--- config.mk ---
export PLATFORM = asap7
export DESIGN_NAME = tnn_frame_driver
export DESIGN_NICKNAME = d
export VERILOG_FILES = /design/src/rtl/tnn_pkg.sv /design/src/rtl/tnn_feat_stage.sv /design/src/rtl/tnn_frame_driver.sv
export SDC_FILE = /design/constraint.sdc
export NUM_CORES = 1
export LEC_CHECK = 0
export BUFFER_PORTS_ARGS = -buffer_cell BUFx2_ASAP7_75t_R
export CAP_MARGIN = 15
export CORE_MARGIN = 2.5
export CORE_UTILIZATION = 30
export CORNER = BC
export CTS_CLUSTER_DIAMETER = 30
export CTS_CLUSTER_SIZE = 8
export DETAILED_ROUTE_END_ITERATION = 8
export SLEW_MARGIN = 5
export SYNTH_ARGS = -nofsm -noshare
export SYNTH_HDL_FRONTEND = slang
export SYNTH_SLANG_ARGS = --single-unit
--- constraint.sdc ---
# times in ps, capacitances in fF
create_clock -name clk -period 210 [get_ports clk]
set_input_delay 31.5 -clock clk [delete_from_list [all_inputs] [get_ports clk]]
set_output_delay 31.5 -clock clk [all_outputs]
set_load 1 [all_outputs]
--- src/rtl/tnn_pkg.sv ---
// Shared types and default geometry for the TNN frame driver.
// The defaults match the cardio tnn1 classifier (19 features, 3 classes).
package tnn_pkg;

  typedef enum logic [1:0] {
    LOAD,
    DRAIN,
    SETTLE,
    RESULT
  } tnn_state_e;

  localparam int DEF_FEAT_CNT  = 19;
  localparam int DEF_CLASS_CNT = 3;
  localparam int PRED_BITS     = $clog2(DEF_CLASS_CNT);
  localparam int CNT_BITS      = $clog2(DEF_FEAT_CNT);

endpackage

--- src/rtl/tnn_feat_stage.sv ---
// Staging buffer for incoming feature beats plus the registered parallel copy
// that drives the classifier's flat features bus.
module tnn_feat_stage #(
  parameter int FEAT_CNT  = 19,
  parameter int FEAT_BITS = 4,
  parameter int CNT_W     = 5
) (
  input  logic                          clk,
  input  logic                          rst_n,
  input  logic                          wr_en,
  input  logic [CNT_W-1:0]              wr_idx,
  input  logic [FEAT_BITS-1:0]          wr_data,
  input  logic                          copy_en,
  output logic [FEAT_CNT*FEAT_BITS-1:0] features
);

  // The final beat goes straight from wr_data into the copy, so staging only
  // needs room for the first FEAT_CNT-1 features.
  logic [FEAT_BITS-1:0] staging [FEAT_CNT-1];

  // NOTE: staging is a plain memory with no reset; a copy only happens after
  // every entry has been rewritten by the current frame.
  always_ff @(posedge clk) begin
    if (wr_en) begin
      staging[wr_idx] <= wr_data;
    end
  end

  always_ff @(posedge clk or negedge rst_n) begin
    if (!rst_n) begin
      features <= '0;
    end else if (copy_en) begin
      for (int k = 0; k < FEAT_CNT - 1; k++) begin
        features[k*FEAT_BITS +: FEAT_BITS] <= staging[k];
      end
      features[(FEAT_CNT-1)*FEAT_BITS +: FEAT_BITS] <= wr_data;
    end
  end

endmodule

--- src/rtl/tnn_frame_driver.sv ---
// Sequential wrapper around a combinational TNN classifier: streams in one
// frame, presents it in parallel, waits a settle time, returns the class.
module tnn_frame_driver
  import tnn_pkg::*;
#(
  parameter int FEAT_CNT      = DEF_FEAT_CNT,
  parameter int FEAT_BITS     = 4,
  parameter int CLASS_CNT     = DEF_CLASS_CNT,
  parameter int SETTLE_CYCLES = 2,
  parameter int IDX_BITS      = 16
) (
  input  logic                          clk,
  input  logic                          rst_n,
  input  logic                          in_valid,
  output logic                          in_ready,
  input  logic [FEAT_BITS-1:0]          in_feat,
  input  logic                          in_last,
  output logic [FEAT_CNT*FEAT_BITS-1:0] features,
  input  logic [$clog2(CLASS_CNT)-1:0]  prediction,
  output logic                          out_valid,
  input  logic                          out_ready,
  output logic [$clog2(CLASS_CNT)-1:0]  out_class,
  output logic [IDX_BITS-1:0]           out_idx,
  output logic                          frame_err
);

  localparam int CNT_W  = $clog2(FEAT_CNT);
  localparam int PRED_W = $clog2(CLASS_CNT);
  localparam int SET_W  = (SETTLE_CYCLES > 1) ? $clog2(SETTLE_CYCLES) : 1;
  localparam logic [CNT_W-1:0] LAST_BEAT = CNT_W'(FEAT_CNT - 1);
  localparam logic [SET_W-1:0] SET_LOAD  = SET_W'(SETTLE_CYCLES - 1);

  tnn_state_e          state, state_d;
  logic [CNT_W-1:0]    cnt, cnt_d;
  logic [SET_W-1:0]    settle_cnt, settle_d;
  logic [IDX_BITS-1:0] frame_idx, frame_idx_d;
  logic                in_ready_d, out_valid_d, frame_err_d;
  logic [PRED_W-1:0]   out_class_d;
  logic [IDX_BITS-1:0] out_idx_d;
  logic                accept, wr_en, copy_en;

  assign accept = in_valid && in_ready;

  tnn_feat_stage #(
    .FEAT_CNT  (FEAT_CNT),
    .FEAT_BITS (FEAT_BITS),
    .CNT_W     (CNT_W)
  ) u_stage (
    .clk      (clk),
    .rst_n    (rst_n),
    .wr_en    (wr_en),
    .wr_idx   (cnt),
    .wr_data  (in_feat),
    .copy_en  (copy_en),
    .features (features)
  );

  // NOTE: every output of this block gets a default before the case so that
  // no path leaves a signal unassigned and infers a latch.
  always_comb begin
    state_d     = state;
    cnt_d       = cnt;
    settle_d    = settle_cnt;
    frame_idx_d = frame_idx;
    out_valid_d = out_valid;
    out_class_d = out_class;
    out_idx_d   = out_idx;
    frame_err_d = 1'b0;
    wr_en       = 1'b0;
    copy_en     = 1'b0;

    case (state)
      LOAD: begin
        if (accept) begin
          if (cnt == LAST_BEAT) begin
            cnt_d = '0;
            if (in_last) begin
              copy_en  = 1'b1;
              settle_d = SET_LOAD;
              state_d  = SETTLE;
            end else begin
              frame_err_d = 1'b1;
              state_d     = DRAIN;
            end
          end else if (in_last) begin
            frame_err_d = 1'b1;
            cnt_d       = '0;
          end else begin
            wr_en = 1'b1;
            cnt_d = cnt + 1'b1;
          end
        end
      end
      DRAIN: begin
        // Swallow the tail of an over-long frame without a second error.
        if (accept && in_last) begin
          cnt_d   = '0;
          state_d = LOAD;
        end
      end
      SETTLE: begin
        if (settle_cnt != '0) begin
          settle_d = settle_cnt - 1'b1;
        end else begin
          out_class_d = prediction;
          out_idx_d   = frame_idx;
          frame_idx_d = frame_idx + 1'b1;
          out_valid_d = 1'b1;
          state_d     = RESULT;
        end
      end
      RESULT: begin
        if (out_ready) begin
          out_valid_d = 1'b0;
          state_d     = LOAD;
        end
      end
      default: state_d = LOAD;
    endcase

    // in_ready is registered, so it follows the state being entered.
    in_ready_d = (state_d == LOAD) || (state_d == DRAIN);
  end

  // NOTE: sequential state uses non-blocking assignments only, so every
  // register samples the pre-edge values computed above.
  always_ff @(posedge clk or negedge rst_n) begin
    if (!rst_n) begin
      state      <= LOAD;
      cnt        <= '0;
      settle_cnt <= '0;
      frame_idx  <= '0;
      in_ready   <= 1'b1;
      out_valid  <= 1'b0;
      out_class  <= '0;
      out_idx    <= '0;
      frame_err  <= 1'b0;
    end else begin
      state      <= state_d;
      cnt        <= cnt_d;
      settle_cnt <= settle_d;
      frame_idx  <= frame_idx_d;
      in_ready   <= in_ready_d;
      out_valid  <= out_valid_d;
      out_class  <= out_class_d;
      out_idx    <= out_idx_d;
      frame_err  <= frame_err_d;
    end
  end

endmodule

Yosys cells after proc, flatten, opt, wreduce, memory -nomap -nowiden
Memory sizes are Yosys's and may differ from the RTL's. A register that Yosys moved wholly into a read port is not among the register bits.
Cells that the tools add are included.
{"block": "op_classes", "add_sub_neg": 3, "n_eq_ne": 11, "muxes": 33, "bitwise_logic": 1, "reduce_logical": 30}
{"op": "2-to-1 mux 5 bit", "n": 4}
{"op": "2-to-1 mux 1 bit", "n": 19}
{"op": "zero test 1 bit", "n": 18}
{"op": "adder 16 x 1 -> 16 bit (second input constant)", "n": 1}
{"op": "2-to-1 mux 2 bit", "n": 6}
{"op": "inequality test 2 bit (second input constant)", "n": 6}
{"op": "case mux 5 bit (2 select lines)", "n": 1}
{"op": "case mux 2 bit (4 select lines)", "n": 1}
{"op": "AND reduction 3 bit", "n": 2}
{"op": "nonzero test 2 bit", "n": 3}
{"op": "adder 5 x 1 -> 5 bit (second input constant)", "n": 1}
{"op": "equality test 5 bit (second input constant)", "n": 1}
{"op": "equality test 2 x 1 -> 1 bit (second input constant)", "n": 2}
{"op": "equality test 2 bit (second input constant)", "n": 2}
{"op": "zero test 2 bit", "n": 2}
{"op": "case mux 1 bit (2 select lines)", "n": 2}
{"op": "AND reduction 4 bit", "n": 1}
{"op": "logical AND 1 bit", "n": 2}
{"op": "AND reduction 2 bit", "n": 1}
{"op": "logical OR 1 bit", "n": 1}
{"op": "NOT 1 bit", "n": 1}
{"op": "subtractor 1 bit (second input constant)", "n": 1}
{"block": "word_totals", "register_bits": 121, "ram_bits": 72, "input_bits": 11, "out_inout_bits": 97, "elab_cells": 89, "memories": 1}
{"name": "u_stage.staging", "depth": 18, "word_bits": 4, "read_ports": 18, "rd_clocked_by_memory_dff": 18, "write_ports": 1, "line_no": "tnn_feat_stage.sv:19", "text": "logic [FEAT_BITS-1:0] staging [FEAT_CNT-1];"}

Depth between registers and ports, before layout
Gate-level depths: netlist of run 1.
{"block": "depth", "depth_word": 6, "ltp_mapped": 7, "depth_no_buf": 4}

Hierarchy
From an unflattened synthesis of run 1, not the netlist that was laid out.
{"block": "unflattened", "cells_unflattened": 813, "hier_area_um2": 119.614}
{"module": "tnn_feat_stage", "instances": 1, "cells_each": 610, "area_per_inst_um2": 88.194, "seq_area_each_um2": 49.805}
{"module": "tnn_frame_driver", "instances": 1, "cells_each": 203, "area_per_inst_um2": 31.420, "seq_area_each_um2": 17.059}

Least setup slack after synthesis of run 1
Ideal clock, no wire load.
{"block": "synth_path", "kind": "register -> register", "start": "register frame_idx[1]", "end": "register frame_idx[8]", "setup_time_ps": 14.7, "t_arrival_ps": 186.2, "required_ps": 195.3, "path_slack_ps": 9.2, "path_stages_with_launch": 6, "path_buffers": 1, "synth_period_minus_slack_ps": 200.8, "cell_sequence": "DFFASRHQNx1 > OR4x1 > OR4x1 > BUFx6f > OR5x1 > XOR2x2"}
{"block": "synth_via", "elab_chain_cells": 1}
{"item": "from (decl)", "line_no": "tnn_frame_driver.sv:36", "text": "logic [IDX_BITS-1:0] frame_idx, frame_idx_d;"}
{"item": "from (signal assigned)", "line_no": "tnn_frame_driver.sv:142", "text": "frame_idx <= frame_idx_d;"}
{"item": "adder 16 x 1 -> 16 bit", "line_no": "tnn_frame_driver.sv:107", "text": "frame_idx_d = frame_idx + 1'b1;"}
Every way passes these cells.
A chain may end at the register's enable or synchronous reset.

Final worst setup path of run 1
{"block": "layout_path", "start": "register state[0]", "end": "register u_stage.features[72]"}
{"block": "layout_via", "elab_chain_cells": 2}
{"item": "from (decl)", "line_no": "tnn_frame_driver.sv:33", "text": "tnn_state_e state, state_d;"}
{"item": "from (signal assigned)", "line_no": "tnn_frame_driver.sv:139", "text": "state <= state_d;"}
{"item": "zero test 2 bit", "line_no": "tnn_frame_driver.sv:72", "text": "case (state)"}
{"item": "2-to-1 mux 1 bit", "line_no": "tnn_frame_driver.sv:72"}
{"item": "to (signal, indexed assignment)", "line_no": "tnn_feat_stage.sv:34", "text": "features[k*FEAT_BITS +: FEAT_BITS] <= staging[k];"}
{"item": "to (signal, indexed assignment)", "line_no": "tnn_feat_stage.sv:36", "text": "features[(FEAT_CNT-1)*FEAT_BITS +: FEAT_BITS] <= wr_data;"}
{"item": "to (decl)", "line_no": "tnn_feat_stage.sv:14", "text": "output logic [FEAT_CNT*FEAT_BITS-1:0] features"}
Every way passes these cells.

==> flow_summary.toml, run 1 <==
[clock_network]
clkSinkCount = 193
clock_tree.root_cell = "BUFx4"
clock_latency_ps = 65
cts_buffers = 17
clk_pin_slew_ps = 14
cts_tree = "built"
h-tree-depth = 4
clk_path_buf_depth = 2

[cells_and_area]
diodes = 0
area_growth_pct = 19.4
seq_area_um2 = 66.9
fin_nets = 1084
fillCellCount = 1967
drive_above_1_share = 0.243
final_cell_count_no_fill = 1234
multiInputGateArea_um2 = 47.7

[pwr]
p_per_area_nw_per_um2 = 28700
ir_drop_mv = 8.31
fin_total_pwr_uw = 4260
p_leak_uw = 0.0902

[synth]
ys.flop_type = "DFFASRHQNx1"
synth_xor_area_frac = 0.0180
yosysTopAreaCell = "DFFASRHQNx1"
synthTopCellsByArea = "DFFASRHQNx1 (37%), DFFHQNx1 (17%), AOI21x1 (14%), AND3x1 (8.5%), INVx1 (3.9%)"
syn_area_per_cell_um2 = 0.152
synth_top_area_frac = 0.369
synth.distinct_cells = 33
synth-simple-area-share = 0.193
synth.most_common_cell = "AOI21x1"
synthCells = 819
synth_comb_area_leader = "simple AND/OR/NAND/NOR gates"
synth_compound_area_frac = 0.172
synthesis.area_um2 = 124
ys_async_sr_fraction = 0.627
ys_ff_latch = 193
yosysSeqAreaShare = 0.537
yosys_warnings = 1
yosys-top-cells-count = "AOI21x1 (149), AND3x1 (121), DFFASRHQNx1 (121), INVx1 (111), DFFHQNx1 (72)"
synthAdderAreaFrac = 0

[timing]
fin_worst_skew_ps = 5.54
slew_viol_final = 0
worstMarginPinSlew_ps = 120
finalCriticalPeriod_ps = 209
grt_setup_unrepaired = "false"
min_period_over_period = 0.997
hold_violations = 0
setup_viol = 0
slew_headroom = 0.624
fin_setup_tns_ps = 0
max_freq_mhz = 4780

[worst_setup_path]
cp_num_buf_inv = 1
worstPathArrival_ps = 258
crit_type = "reg2reg"
worst_setup_path_start_kind = "flop"
reg2reg_setup_slack_ps = 0.7
crit_family = "simple AND/OR/NAND/NOR gates"
critical_path_required_ps = 259
cp_cell_sequence = "AND2x2 > AND3x2 > BUFx6f > AND3x1 > AO21x1"
cp-end-kind = "flop"
max_stage_delay_ps = 57
cp_slowest_cell = "DFFASRHQNx1"
crit_fanout = 39

[grt]
grt_pass1_wl_mm = 4.39
grt_max_degree = 47
grt_pass1_vias = 7734
overflow = 0
gr-usage-all-layers = 0.0534

[worst_hold_path]
hold_path_class = "in2reg"

[routing]
dr.pass1.iters = 4
ant_nets = 0
drc_errors = 0
via_per_inst = 6.80
wl_per_cell_um = 2.29
drt_iter0_markers = 168
vias = 8393
wirelength_mm = 2.83

[outcome]
status = "finished, final reports clean"

[placement]
gp_congestion = 0.538
portBuffers = 107
dpl.cell_count = 1181
dpl.hpwl_mm = 2.03

[job]
maxCapViolCount = 0

[die]
dieArea_um2 = 643
die-height_um = 25.4
io_pins = 108
fp.dieW_um = 25.4
core_area_um2 = 406
placementRows = 74
start_util = 0.307
## worst paths after layout
path                                             start                endpoint  cells past startpoint
worst max-delay path                          state[0]    u_stage.features[72]                      5
worst min-delay path                         out_ready                state[0]                      4
worst max register to register                state[0]    u_stage.features[72]                      5
worst min register to register  u_stage.staging[12][2]  u_stage.staging[12][2]                      1
max in group asynchronous                        rst_n    u_stage.features[56]                      5
min in group asynchronous                        rst_n                in_ready                      5
## kinds of logic (layout without fill, tap and decap cells)
group | count (synthesis) | count (layout)
compound gates | 187 | 187
xor+xnor | 14 | 14
flops | 193 | 193
buf+inv | 170 | 317
simple gates | 254 | 254
other cells | 1 | 121
## per-stage QoR
step,instance area (um^2),util,worst slack (ps),hold WS (ps)
2_1_floorplan,130,-,9.16,5.71
3_3_place_gp,141,0.349,3.88,35.3
3_5_place_dp,141,0.349,3.24,35.6
4_1_cts,148,0.366,0.201,0.0400
5_1_grt,149,0.366,0.644,0.0762
6_report,149,0.366,0.669,5.14
## state kept, by name (all words and copies together), names as in the netlist
name              flops
cnt                   5
frame_err             1
frame_idx            16
in_ready              1
out_class             2
out_idx              16
out_valid             1
settle_cnt            1
state                 2
u_stage.features     76
u_stage.staging      72
## per-layer routing
layer | track usage | routed length (um) | part of all wire | vias to the layer above
M1 | - | - | - | 3161
M2 | 0.120 | 1120 | 0.40 | 4764
M3 | 0.106 | 1390 | 0.49 | 385
M4 | 0.0210 | 244 | 0.086 | 83
M5 | 0.0128 | 71 | 0.025 | 0
M6 | 0 | 0 | 0 | 0
M7 | 0 | 0 | 0 | -
## power by group
group / switching [uW] / total (uW) / internal, uW
combinational: 672 / 1150 / 473
clock: 540 / 1170 / 633
sequential: 200 / 1940 / 1740
total: 1410 / 4260 / 2850
## worst reg2reg max path: stages, from the launching register on
cell and delay, ps:
DFFASRHQNx1 57, AND2x2 26, AND3x2 29, BUFx6f 20, AND3x1 49, AO21x1 12
## final cells by class
type | count | area share
tap | 148 | 0.0290
tie | 121 | 0.0356
clock inverter | 8 | 0.00657
timing repair buffer | 172 | 0.0932
multi-input combinational | 455 | 0.321
clock buffer | 24 | 0.0312
inverter | 113 | 0.0336
sequential | 193 | 0.450
## what timing repair did
action | in CTS | in global routing
setup buffers | 0 | 1
endpoints found under the hold margin | 44 | 1
endpoints found under the setup margin | 0 | 16
hold buffers | 19 | 1
gates resized for setup | 0 | 3
## layout by cell type, fill, tap and decap left out, drive strengths merged, types with 20 or more instances in the layout
master,instances
AND3,122
DFFHQN,72
OA21,20
AND4,40
INV,120
DFFASRHQN,121
AOI21,149
NAND2,28
TIEHI,121
BUF,196
No activity file was read; power rests on OpenSTA's default activity.
==> inputs of run 2 (changes only) <==
--- a/config.mk
+++ b/config.mk
@@ -7,9 +7,9 @@
 export LEC_CHECK = 0
 export BUFFER_PORTS_ARGS = -buffer_cell BUFx2_ASAP7_75t_R
 export CAP_MARGIN = 15
-export CORE_MARGIN = 2.5
 export CORE_UTILIZATION = 30
 export CORNER = BC
+export CTS_BUF_LIST = BUFx2_ASAP7_75t_R BUFx4_ASAP7_75t_R BUFx8_ASAP7_75t_R
 export CTS_CLUSTER_DIAMETER = 30
 export CTS_CLUSTER_SIZE = 8
 export DETAILED_ROUTE_END_ITERATION = 8
==> flow_summary.toml, run 2 (synthesized netlist as in run 1, its figures left out) <==
[outcome]
status = "finished, final reports clean"

[clock_network]
clock_latency_ps = 62
clkSinkCount = 193
cts_buffers = 17
h-tree-depth = 4
clock_tree.root_cell = "BUFx4"
clk_path_buf_depth = 2
cts_resized = 0
clk_pin_slew_ps = 16
cts_tree = "built"

[timing]
finalCriticalPeriod_ps = 203
fin_setup_tns_ps = 0
setup_viol = 0
grt_setup_unrepaired = "false"
slew_headroom = 0.762
worstMarginPinSlew_ps = 76.2
fin_worst_skew_ps = 6.03
slew_viol_final = 0
hold_violations = 0
min_period_over_period = 0.969
max_freq_mhz = 4910

[worst_setup_path]
worstPathArrival_ps = 254
rr_worst_depth = 5
cp_cell_sequence = "INVx3 > OR5x1 > BUFx3 > OR5x1 > AOI21x1"
reg2reg_setup_slack_ps = 7
cp_slowest_cell = "DFFASRHQNx1"
worstReg2RegStart = "state[0]"
crit_path_frequent_cell = "OR5x1"
worst_setup_path_start_kind = "flop"
crit_type = "reg2reg"
cp-end-kind = "flop"
critical_path_required_ps = 260
crit-reg2reg-capture = "u_stage.staging[5][0]"
max_stage_delay_ps = 58
crit_fanout = 14

[job]
maxCapViolCount = 0

[cells_and_area]
final_common_cell = "AOI21x1"
most-common-layout-cells = "AOI21x1 (149), AND3x1 (121), DFFASRHQNx1 (121), TIEHIx1 (121), BUFx2 (120)"
drive_above_1_share = 0.238
fin_nets = 1079
reg_top3 = "u_stage.features (76), u_stage.staging (72)"
largest_reg_flops = 76
area_growth_pct = 19.0
top_register = "u_stage.features"
diodes = 0

[die]
dieArea_um2 = 500
core_area_um2 = 411
die-height_um = 22.4
start_util = 0.303
fp.dieW_um = 22.4
placementRows = 75
io_pins = 108

[routing]
m4WireLength_um = 171
ant_nets = 0
drc_errors = 0
wl_m2_mm = 1.09
via_per_inst = 6.66
vias = 8196
wl_m3_mm = 1.31
dr.pass1.iters = 3
wirelength_mm = 2.61
drt_iter0_markers = 166
wl_per_cell_um = 2.12

[grt]
grt_pass1_vias = 7635
grt_pass1_wl_mm = 4.15
grt.busiest_layer = "M2"
use_m4 = 0.0186
grt_use_m2 = 0.155
overflow = 0
grtUsagem3 = 0.128
gr-usage-all-layers = 0.0645
grt_max_degree = 52

[pwr]
p_leak_uw = 0.0887
p_per_area_nw_per_um2 = 27400
fin_total_pwr_uw = 4070
ir_drop_mv = 7.61

[placement]
gp_congestion = 0.536
portBuffers = 107
dpl.hpwl_mm = 1.88

[worst_hold_path]
hold_path_class = "in2reg"
hp-start = "prediction[1]"
whs_path_depth = 4
min_to = "out_class[1]"
## run 2: cell types whose count changed in the layout (fill, tap and decap cells not counted), moves of 2 or more
| cell | change |
|---|---|
| BUFx6f | +4 |
| BUFx8 | +15 |
| BUFx2 | -7 |
| BUFx10 | -17 |
| BUFx4f | -3 |
| INVx2 | +2 |
## run 2: worst max path at each step
stage,endpoint,slack [ps],startpoint
finish,u_stage.staging[5][0],7,state[0]
floorplan,frame_idx[8],9,frame_idx[1]
CTS,frame_idx[8],7,frame_idx[3]
detailed placement,u_stage.staging[5][0],11,state[0]
global route,u_stage.staging[5][0],1,state[0]
global placement,u_stage.staging[5][0],12,state[0]
## run 2: timing repair
item                                   CTS  global route
hold buffers                            13             0
setup endpoints to repair                0             1
setup buffers                            0             1
endpoints found under the hold margin   46             0
## run 2: final cells by class
cell class                 count  area [um^2]
fill                        1962          263
sequential                   193         66.9
multi-input combinational    455         47.7
timing repair buffer         167         13.6
tie                          121         5.29
inverter                     113         5.00
tap                          150         4.37
clock buffer                  18         2.97
clock inverter                14         2.27
## run 2: power breakdown
part / switching [uW] / total [uW] / internal [uW] / leakage [uW]
clock: 572 / 992 / 420 / 0.00379
combinational: 657 / 1130 / 475 / 0.0608
sequential: 202 / 1940 / 1740 / 0.0242
total: 1430 / 4070 / 2630 / 0.0887
## run 2: worst max-delay path: cells and delay by family, from the launching register on
kind	cells	cell delay, ps
buf+inv	2	36
compound gates	1	13
simple gates	2	80
flops	1	58
## run 2: per-stage QoR
| step | instances | setup slack, ps | instance area [um^2] | hold WS, ps | utilization |
|---|---|---|---|---|---|
| after CTS | 1230 | 7.40 | 148 | 1.68 | 0.360 |
| after floorplan | 939 | 9.16 | 130 | 5.71 | - |
| after detailed placement | 1185 | 10.9 | 142 | 35.5 | 0.345 |
| final | 1231 | 6.51 | 148 | 4.41 | 0.360 |
| after global placement | 1185 | 12.2 | 142 | 35.1 | 0.345 |
| after global routing | 1231 | 1.47 | 148 | 0.285 | 0.360 |
## run 2: routing by layer
layer	vias to the layer above	share of wire
M6	0	0
M5	0	0.020
M4	64	0.065
M3	336	0.50
M2	4645	0.42
M7	-	0
M1	3151	-
==> inputs of run 3 (changes only) <==
==> constraint.sdc (replaced) <==
# times in ps, capacitances in fF
create_clock -name clk -period 210 [get_ports clk]
set_input_delay 31.5 -clock clk [delete_from_list [all_inputs] [get_ports clk]]
set_output_delay 31.5 -clock clk [all_outputs]
set_load 10 [all_outputs]
==> flow_summary.toml, run 3 (synthesized netlist as in run 1, its figures left out) <==
[routing]
drt_iter0_markers = 166
vias = 8196
drc_errors = 0
wl_per_cell_um = 2.12
wirelength_mm = 2.61
ant_nets = 0
via_per_inst = 6.66
dr.pass1.iters = 3

[die]
start_util = 0.303
dieArea_um2 = 500
die-height_um = 22.4
io_pins = 108
fp.dieW_um = 22.4
core_area_um2 = 411
placementRows = 75

[pwr]
p_per_area_nw_per_um2 = 29200
p_int_uw = 2640
p_leak_uw = 0.0887
fin_total_pwr_uw = 4330
clkPwrFrac = 0.229
ir_drop_mv = 7.66
pwr-share-seq = 0.448
combPwrFrac = 0.323
p_sw_uw = 1690
switching_share = 0.390

[worst_setup_path]
cp_num_buf_inv = 2
cp_cell_sequence = "INVx3 > OR5x1 > BUFx3 > OR5x1 > AOI21x1"
worstPathArrival_ps = 254
max_stage_delay_ps = 58
cp_slowest_cell = "DFFASRHQNx1"
crit_type = "reg2reg"
crit_path_frequent_cell = "OR5x1"
crit_family = "simple AND/OR/NAND/NOR gates"
cp-end-kind = "flop"
critical_path_required_ps = 260
crit_fanout = 14
worst_setup_path_start_kind = "flop"

[cells_and_area]
drive_above_1_share = 0.239
largest_reg_flops = 76
diodes = 0
final_common_cell = "AOI21x1"
top_register = "u_stage.features"
most-common-layout-cells = "AOI21x1 (149), AND3x1 (121), DFFASRHQNx1 (121), TIEHIx1 (121), BUFx2 (120)"
area_growth_pct = 19.0
fin_nets = 1079
reg_top3 = "u_stage.features (76), u_stage.staging (72)"

[placement]
portBuffers = 107
gp_congestion = 0.536
dpl.hpwl_mm = 1.88

[outcome]
status = "finished, final reports clean"

[clock_network]
clk_path_buf_depth = 2
h-tree-depth = 4
clock_tree.root_cell = "BUFx4"
clk_pin_slew_ps = 16
clock_latency_ps = 62
clkSinkCount = 193
cts_buffers = 17
cts_tree = "built"

[timing]
setup_viol = 0
hold_violations = 0
min_period_over_period = 0.969
finalCriticalPeriod_ps = 203
fin_worst_skew_ps = 6.03
fin_setup_tns_ps = 0
max_freq_mhz = 4910
grt_setup_unrepaired = "false"
slew_viol_final = 0
slew_headroom = 0.762
worstMarginPinSlew_ps = 76.2

[worst_hold_path]
hold_path_class = "in2reg"

[grt]
overflow = 0
grt_use_m2 = 0.155
use_m4 = 0.0186
grt_max_degree = 52
grt_pass1_vias = 7635
grtUsagem3 = 0.128
grt_pass1_wl_mm = 4.15
gr-usage-all-layers = 0.0645
grt.busiest_layer = "M2"

[job]
maxCapViolCount = 0
run 3: cell count changes in the layout (fill, tap and decap cells not counted):
cell | previous run | this run
INVx1 | 111 | 110
INVx2 | 2 | 3
run 3: metal layers:
metal / up-vias / routed length [um]
M1: 3151 / -
M2: 4645 / 1090
M3: 336 / 1310
M4: 64 / 171
M5: 0 / 51
M6: 0 / 0
M7: - / 0
run 3: final cells by class:
type | instances | area (um^2)
clock buffer | 18 | 2.97
tie | 121 | 5.29
sequential | 193 | 66.9
clock inverter | 14 | 2.27
fill | 1961 | 263
tap | 150 | 4.37
inverter | 113 | 5.02
multi-input combinational | 455 | 47.7
timing repair buffer | 167 | 13.6
run 3: power by group through the flow:
stage | clock [uW] | sequential, uW | combinational (uW)
after floorplan | 0 | 1960 | 1160
after global placement | 0 | 1980 | 1360
after detailed placement | 0 | 1980 | 1370
after CTS | 1010 | 1940 | 1380
after global routing | 1050 | 1960 | 1460
final | 992 | 1940 | 1400
run 3: final timing paths:
path,cells after the start,slack [ps],end,start
worst max register to register,5,7,u_stage.staging[5][0],state[0]
worst min-delay path,4,4,out_class[1],prediction[1]
worst min register to register,1,35,u_stage.staging[15][1],u_stage.staging[15][1]
max in group asynchronous,5,140,u_stage.features[57],rst_n
min in group asynchronous,4,9,u_stage.features[68],rst_n
worst max-delay path,5,7,u_stage.staging[5][0],state[0]
run 3: repair_timing:
action                                 4_1_cts  5_1_grt
endpoints found under the hold margin       46        0
hold buffers                                13        0
setup buffers                                0        1
gates resized for setup                      0        1
setup endpoints to repair                    0        2
run 3: worst min-delay path, cell delays in order:
cell	delay, ps
BUFx2	10
BUFx2	12
AND2x2	13
AO21x1	12
run 3: through the flow:
step	instance area, um^2	setup WS (ps)	utilization	hold slack (ps)	instances
2_1_floorplan	130	6.09	-	5.71	939
3_3_place_gp	142	12.2	0.345	35.1	1185
3_5_place_dp	142	10.9	0.345	35.5	1185
4_1_cts	148	3.62	0.360	1.68	1230
5_1_grt	148	1.46	0.360	0.285	1231
6_report	148	6.50	0.360	4.41	1231
